[config.mk]
export PLATFORM = ihp-sg13g2
export DESIGN_NAME = medidor_ciclo_trabajo
export DESIGN_NICKNAME = d
export VERILOG_FILES = /design/src/rtl/medidor_ciclo_trabajo.sv
export SDC_FILE = /design/constraint.sdc
export NUM_CORES = 1
export LEC_CHECK = 0
export ABC_AREA = 1
export BUFFER_PORTS_ARGS = -buffer_cell sg13g2_buf_2
export CORE_UTILIZATION = 51
export CTS_CLUSTER_DIAMETER = 50
export CTS_CLUSTER_SIZE = 5
export DETAILED_ROUTE_END_ITERATION = 8
export GPL_TIMING_DRIVEN = 0
export PLACE_DENSITY_LB_ADDON = 0.25
export SLEW_MARGIN = 20
export SYNTH_ARGS = -nofsm -noshare
export SYNTH_HDL_FRONTEND = slang
export SYNTH_SLANG_ARGS = --single-unit
export TNS_END_PERCENT = 50
[constraint.sdc]
create_clock -name clk_100MHz -period 6.66 [get_ports clk_100MHz]
set_input_delay 1.332 -clock clk_100MHz [delete_from_list [all_inputs] [get_ports clk_100MHz]]
set_output_delay 1.332 -clock clk_100MHz [all_outputs]
set_load 0.02 [all_outputs]
[src/rtl/medidor_ciclo_trabajo.sv]
// PWM receiver: measures high time and period of pwm_in and decodes floor(16*high/period) as a 4-bit duty code.
// Optional MEDIDOR_PROMEDIO_EN averages each result with the previous quotient before output.
module medidor_ciclo_trabajo #(
    parameter int CNT_W   = 20,
    parameter int TIMEOUT = 1000000
) (
    input  logic       clk_100MHz,
    input  logic       rst,
    input  logic       pwm_in,
    input  logic       en,
    output logic [3:0] duty_out,
    output logic       duty_valid,
    output logic       signal_lost,
    output logic       overrun
);

    typedef enum logic [1:0] {IDLE, MEASURE, DIVIDE, UPDATE} state_t;

    localparam logic [CNT_W-1:0] TO      = CNT_W'(TIMEOUT);
    localparam logic [CNT_W-1:0] TO_M1   = CNT_W'(TIMEOUT - 1);
    localparam logic [CNT_W-1:0] CNT_MAX = '1;

    state_t           r_state;
    logic             r_sync1;
    logic             r_s;
    logic             r_s_d;
    logic [CNT_W-1:0] r_period_cnt;
    logic [CNT_W-1:0] r_high_cnt;
    logic [CNT_W-1:0] r_idle_cnt;
    logic [CNT_W-1:0] r_op_p;
    logic [CNT_W-1:0] r_rem;
    logic [3:0]       r_quot;
    logic [1:0]       r_bit;
`ifdef MEDIDOR_PROMEDIO_EN
    logic [3:0]       r_prev_q;
    logic             r_have_prev;
`endif

    logic             w_rise;
    logic [CNT_W-1:0] w_period_inc;
    logic [CNT_W-1:0] w_high_next;
    logic [CNT_W:0]   w_shift;
    logic             w_ge;
    logic [CNT_W-1:0] w_sub;
    logic [3:0]       w_stuck;
    logic [3:0]       w_result;

    always_ff @(posedge clk_100MHz or posedge rst) begin
        if (rst) begin
            r_sync1 <= 1'b0;
            r_s     <= 1'b0;
            r_s_d   <= 1'b0;
        end else begin
            r_sync1 <= pwm_in;
            r_s     <= r_sync1;
            r_s_d   <= r_s;
        end
    end

    assign w_rise       = r_s & ~r_s_d;
    assign w_period_inc = (r_period_cnt == CNT_MAX) ? r_period_cnt : r_period_cnt + 1'b1;
    assign w_high_next  = (r_s && (r_high_cnt != CNT_MAX)) ? r_high_cnt + 1'b1 : r_high_cnt;
    assign w_stuck      = r_s ? 4'd15 : 4'd0;

    // The remainder stays below op_p, so it fits in CNT_W bits; only the shifted value needs the extra bit.
    assign w_shift = {r_rem, 1'b0};
    assign w_ge    = (w_shift >= {1'b0, r_op_p});
    assign w_sub   = CNT_W'(w_shift - {1'b0, r_op_p});

`ifdef MEDIDOR_PROMEDIO_EN
    assign w_result = r_have_prev ? 4'((5'(r_prev_q) + 5'(r_quot) + 5'd1) >> 1) : r_quot;
`else
    assign w_result = r_quot;
`endif

    always_ff @(posedge clk_100MHz or posedge rst) begin
        if (rst) begin
            r_state      <= IDLE;
            r_period_cnt <= '0;
            r_high_cnt   <= '0;
            r_idle_cnt   <= '0;
            r_op_p       <= '0;
            r_rem        <= '0;
            r_quot       <= 4'd0;
            r_bit        <= 2'd0;
            duty_out     <= 4'd0;
            duty_valid   <= 1'b0;
            signal_lost  <= 1'b1;
            overrun      <= 1'b0;
`ifdef MEDIDOR_PROMEDIO_EN
            r_prev_q     <= 4'd0;
            r_have_prev  <= 1'b0;
`endif
        end else begin
            duty_valid <= 1'b0;
            if (!en) begin
                r_state      <= IDLE;
                r_period_cnt <= '0;
                r_high_cnt   <= '0;
                r_idle_cnt   <= '0;
                overrun      <= 1'b0;
`ifdef MEDIDOR_PROMEDIO_EN
                r_have_prev  <= 1'b0;
`endif
            end else if (r_state == IDLE) begin
                r_period_cnt <= '0;
                r_high_cnt   <= '0;
                if (w_rise) begin
                    r_state      <= MEASURE;
                    r_period_cnt <= {{(CNT_W-1){1'b0}}, 1'b1};
                    r_high_cnt   <= {{(CNT_W-1){1'b0}}, 1'b1};
                    r_idle_cnt   <= '0;
                // A saturated idle count means loss was already declared, so a dead input pulses only once.
                end else if (r_idle_cnt != TO) begin
                    r_idle_cnt <= r_idle_cnt + 1'b1;
                    if (r_idle_cnt == TO_M1) begin
                        signal_lost <= 1'b1;
                        duty_out    <= w_stuck;
                        duty_valid  <= 1'b1;
`ifdef MEDIDOR_PROMEDIO_EN
                        r_prev_q    <= w_stuck;
                        r_have_prev <= 1'b0;
`endif
                    end
                end
            end else if (w_rise) begin
                r_state      <= DIVIDE;
                r_op_p       <= r_period_cnt;
                r_rem        <= r_high_cnt;
                r_quot       <= 4'd0;
                r_bit        <= 2'd3;
                r_period_cnt <= {{(CNT_W-1){1'b0}}, 1'b1};
                r_high_cnt   <= {{(CNT_W-1){1'b0}}, 1'b1};
                if (r_state != MEASURE) begin
                    overrun <= 1'b1;
                end
            end else begin
                r_period_cnt <= w_period_inc;
                r_high_cnt   <= w_high_next;
                case (r_state)
                    MEASURE: begin
                        if (r_period_cnt == TO) begin
                            r_state      <= IDLE;
                            r_period_cnt <= '0;
                            r_high_cnt   <= '0;
                            r_idle_cnt   <= TO;
                            signal_lost  <= 1'b1;
                            duty_out     <= w_stuck;
                            duty_valid   <= 1'b1;
`ifdef MEDIDOR_PROMEDIO_EN
                            r_prev_q     <= w_stuck;
                            r_have_prev  <= 1'b0;
`endif
                        end
                    end
                    DIVIDE: begin
                        r_rem         <= w_ge ? w_sub : w_shift[CNT_W-1:0];
                        r_quot[r_bit] <= w_ge;
                        if (r_bit == 2'd0) begin
                            r_state <= UPDATE;
                        end else begin
                            r_bit <= r_bit - 1'b1;
                        end
                    end
                    UPDATE: begin
                        r_state     <= MEASURE;
                        duty_out    <= w_result;
                        duty_valid  <= 1'b1;
                        signal_lost <= 1'b0;
`ifdef MEDIDOR_PROMEDIO_EN
                        r_prev_q    <= r_quot;
                        r_have_prev <= 1'b1;
`endif
                    end
                    default: begin
                        r_state <= IDLE;
                    end
                endcase
            end
        end
    end

endmodule

==> impl_summary.txt <==
----------------------------------------------------
[Run status]
  Outcome ... finished with violations
  Violations in the final reports ... fanout limit

[STA]
  Max-Slew Margin vs Limit ... 84.6%
  Final Hold Fails ... 0
  Final critical-path share of the clock period ... 47.2%
  Pins over their fanout limit ... 1
  Post-route worst setup slack ... 3.52 ns
  RSZ-0062 raised after global routing ... no
  Count of endpoints failing setup in the final report ... 0
  Max Clock Skew ... 0.0129 ns
  Actual transition at the worst max-transition pin ... 0.386 ns
  Setup TNS ... 0 ns
  Count of final max-slew check failures ... 0
  Minimum clock period after layout ... 3.14 ns
  Maximum achievable frequency ... 318 MHz

[Clock tree]
  Clock transition time at the flip-flop clock pins of the worst setup and hold paths ... 0.02 ns
  Number of buffers added for setup after CTS ... 0
  Number of buffers created by CTS ... 49
  Sink Count ... 118
  Root buf cell ... sg13g2_buf_8
  TritonCTS clock tree ... done
  CTS Buffer Depth ... 3
  Count of H-tree levels built during CTS ... 5
  Post-CTS sizing ... 0
  Number of buffers added to fix hold violations after cts ... 0
  Latest clock arrival within the worst-skew pair ... 0.37 ns

[Synthesis]
  Count of cell types in the netlist ... 27
  Summed instance area of the synthesized netlist ... 11900 um^2
  Synth top area cells ... sg13g2_dfrbpq_1 49%, sg13g2_nand2_1 9.5%, sg13g2_a21oi_1 5.5%, sg13g2_nor2_1 5.1%, sg13g2_inv_1 5.0%
  Yosys top cell area share ... 48.5%
  Most area-hungry cell type in the Yosys netlist ... sg13g2_dfrbpq_1
  Multiplexer share of the synthesized area ... 0.762%
  Most used DFF post-synth ... sg13g2_dfrbpq_1
  Top-count cell post-synth ... sg13g2_nand2_1
  Synth Area per Inst ... 14.0 um^2
  Share of the synthesized area in compound gates (AO/OA/AOI/OAI) ... 10.7%
  Mapped Nets ... 852
  Top cells by instance count after synthesis ... 156 x sg13g2_nand2_1, 118 x sg13g2_dfrbpq_1, 109 x sg13g2_inv_1
  Xor/xnor share of the synthesized area ... 3.90%
  Number of warnings printed during yosys synthesis ... 1
  Area share of and/or/nand/nor cells after synthesis ... 28.6%
  Register area share after synthesis ... 48.5%
  Main combinational cell family by area after synthesis ... simple AND/OR/NAND/NOR gates
  Count of state elements after synthesis ... 118
  Number of cells produced by synthesis ... 848

[Final layout]
  Area of combinational cells with multiple inputs ... 5250 um^2
  Fillers ... 1196
  Fraction of layout instances using a drive strength above 1 ... 11.2%
  Syn-to-layout area delta ... 16.5%
  Diodes inserted ... 0
  Number of nets in the layout ... 957
  Sequential cell area ... 5780 um^2

[Routing]
  Count of vias placed by the detailed router ... 5692
  Antenna violation net count after detailed routing ... 0
  Metal4 Routed Length ... 673 um
  Number of detailed-route iterations in the first pass ... 5
  Sum of Metal3 wire segment lengths after detailed routing ... 10.1 mm
  Wire length on Metal2 ... 10.9 mm
  Vias per cell ... 5.92
  Number of design rule violations left after detail routing ... 0
  Number of DRC markers in iteration 0 ... 328
  Detailed Route WL ... 21.8 mm
  Mean routed wirelength per cell ... 22.6 um
  Max layer used ... Metal5

[Global route]
  Global-route wire length before repair ... 35.3 mm
  Tot GR Track Use ... 8.53%
  Total congestion overflow after global routing ... 0
  Maximum number of pins on one net before global-route repair ... 17
  Via count of the first global-routing pass ... 5875
  Antenna violations before repair ... 0

[Setup path]
  Setup crit end kind ... flop
  Worst path required time ... 6.90 ns
  Library cell contributing the largest single delay on the critical path ... sg13g2_nand2_1
  Kind of start point of the critical path ... primary input
  Data arrival time of the worst path ... 3.38 ns
  Biggest fanout along the worst timing path ... 8
  Class of the most critical setup path ... in -> reg
  Stage delay of the slowest cell on the critical path ... 0.24 ns
  Cell mode on critical path ... sg13g2_buf_1
  Worst-path cell chain ... buf_2 > inv_1 > nor2_1 > inv_1 > nor2_1 > buf_1 > inv_1 > nand2_1 > inv_1 > buf_1 > buf_1 > buf_1 > buf_1 > a21oi_1 > a22oi_1
  Cell family contributing the most delay on the critical path ... buffers and inverters
  CP bufs+invs ... 10

[Pwr]
  Leakage ... 656 nW
  Ratio of total power to cell area ... 221 nW/um^2
  Worst vdd rail ir drop ... 5.71 mV

[Placed design]
  Post-Place Worst Slack ... 3.23 ns
  GPL Wtd Cong ... 0.473
  Number of input and output port buffers inserted ... 10
  Post-detailed-placement half-perimeter wirelength ... 16.4 mm

[Hold path]
  Class of the tightest hold or removal check ... reg -> reg

[Floorplan]
  Number of top-level pins ... 11
  Placement Rows ... 40
  # Taps ... 0
  Initial cell density of the core ... 51.8%
  Die extent in y ... 188 um
  Overall die area ... 35300 um^2
  Core footprint ... 23000 um^2
  Width of the chip ... 188 um

[Job]
  Max-Cap Viols ... 0

----------------------------------------------------
==> power breakdown <==
part | internal (mW) | switching (mW)
Clock | 0.715 | 0.281
Sequential | 1.19 | 0.0812
Combinational | 0.318 | 0.476
Total | 2.22 | 0.838
==> cells in the final DEF (no fill, tap or decap), types with 6 or more instances in the layout <==
cell,n
sg13g2_a21oi_1,72
sg13g2_a22oi_1,13
sg13g2_buf_1,64
sg13g2_buf_16,16
sg13g2_buf_2,11
sg13g2_buf_8,33
sg13g2_dfrbpq_1,118
sg13g2_inv_1,119
sg13g2_inv_2,11
sg13g2_nand2_1,156
sg13g2_nand2_2,10
sg13g2_nand2b_1,17
sg13g2_nand3_1,56
sg13g2_nand4_1,10
sg13g2_nor2_1,84
sg13g2_nor2_2,20
sg13g2_nor2b_1,19
sg13g2_nor3_1,24
sg13g2_nor4_1,9
sg13g2_o21ai_1,49
sg13g2_xnor2_1,26
sg13g2_xor2_1,6
==> worst reg2reg max path, delay by kind of cell (launching register included) <==
| family | cells | stage delay (ns) |
|---|---|---|
| buffers and inverters | 3 | 0.43 |
| and+or+nand+nor | 22 | 1.47 |
| AOI/OAI and AO/OA | 2 | 0.27 |
| DFF | 1 | 0.21 |
==> per-layer routing <==
layer | vias up | track usage, %
Metal1 | 3053 | -
Metal2 | 2539 | 19.8
Metal3 | 96 | 14.6
Metal4 | 4 | 0.264
Metal5 | - | 0
==> flip-flops by register name, indices dropped and copies added, names as in the netlist, 2 cells and up <==
| name | cells |
|---|---|
| r_state | 2 |
| r_op_p | 20 |
| r_period_cnt | 20 |
| r_rem | 20 |
| r_bit | 2 |
| r_high_cnt | 20 |
| duty_out | 4 |
| r_quot | 4 |
| r_idle_cnt | 20 |
==> layout make-up <==
type                            count  share of cell area [%]
Clock inverter                     10                   0.392
Clock buffer                       49                    10.8
Timing Repair Buffer               54                    2.95
Inverter                          120                    4.85
Buffer                             25                    1.53
Multi-Input combinational cell    585                    37.8
Sequential cell                   118                    41.6
==> worst paths after layout <==
path / depth (start not counted) / slack, ns / to / from
max: 15 / 3.52 / r_rem[0] / en
min reg2reg: 0 / 0.20 / r_s / r_sync1
min in group asynchronous: 3 / 1.39 / r_rem[9] / rst
max in group asynchronous: 5 / 4.66 / r_rem[7] / rst
min: 0 / 0.20 / r_s / r_sync1
max reg2reg: 27 / 4.15 / r_quot[3] / r_rem[0]
==> cells by family (layout without fill, tap and decap cells) <==
group / count (synthesis) / count (layout)
simple gates: 411 / 411
buf+inv: 145 / 258
compound gates: 137 / 137
flops: 118 / 118
xor+xnor: 32 / 32
mux: 5 / 5
==> metrics by stage <==
stage | power (mW) | hold slack [ns] | utilization [%] | instances | area [um^2]
global placement | 2.04 | 0.186 | 52.2 | 858 | 12000
CTS | 3.07 | 0.200 | 60.3 | 961 | 13900
detailed placement | 2.07 | 0.189 | 53.6 | 902 | 12300
finish | 3.06 | 0.197 | 60.3 | 961 | 13900
floorplan | 1.87 | 0.184 | - | 848 | 11900
global route | 3.23 | 0.216 | 60.3 | 961 | 13900
Note: power is estimated with default switching activity, not from simulation.
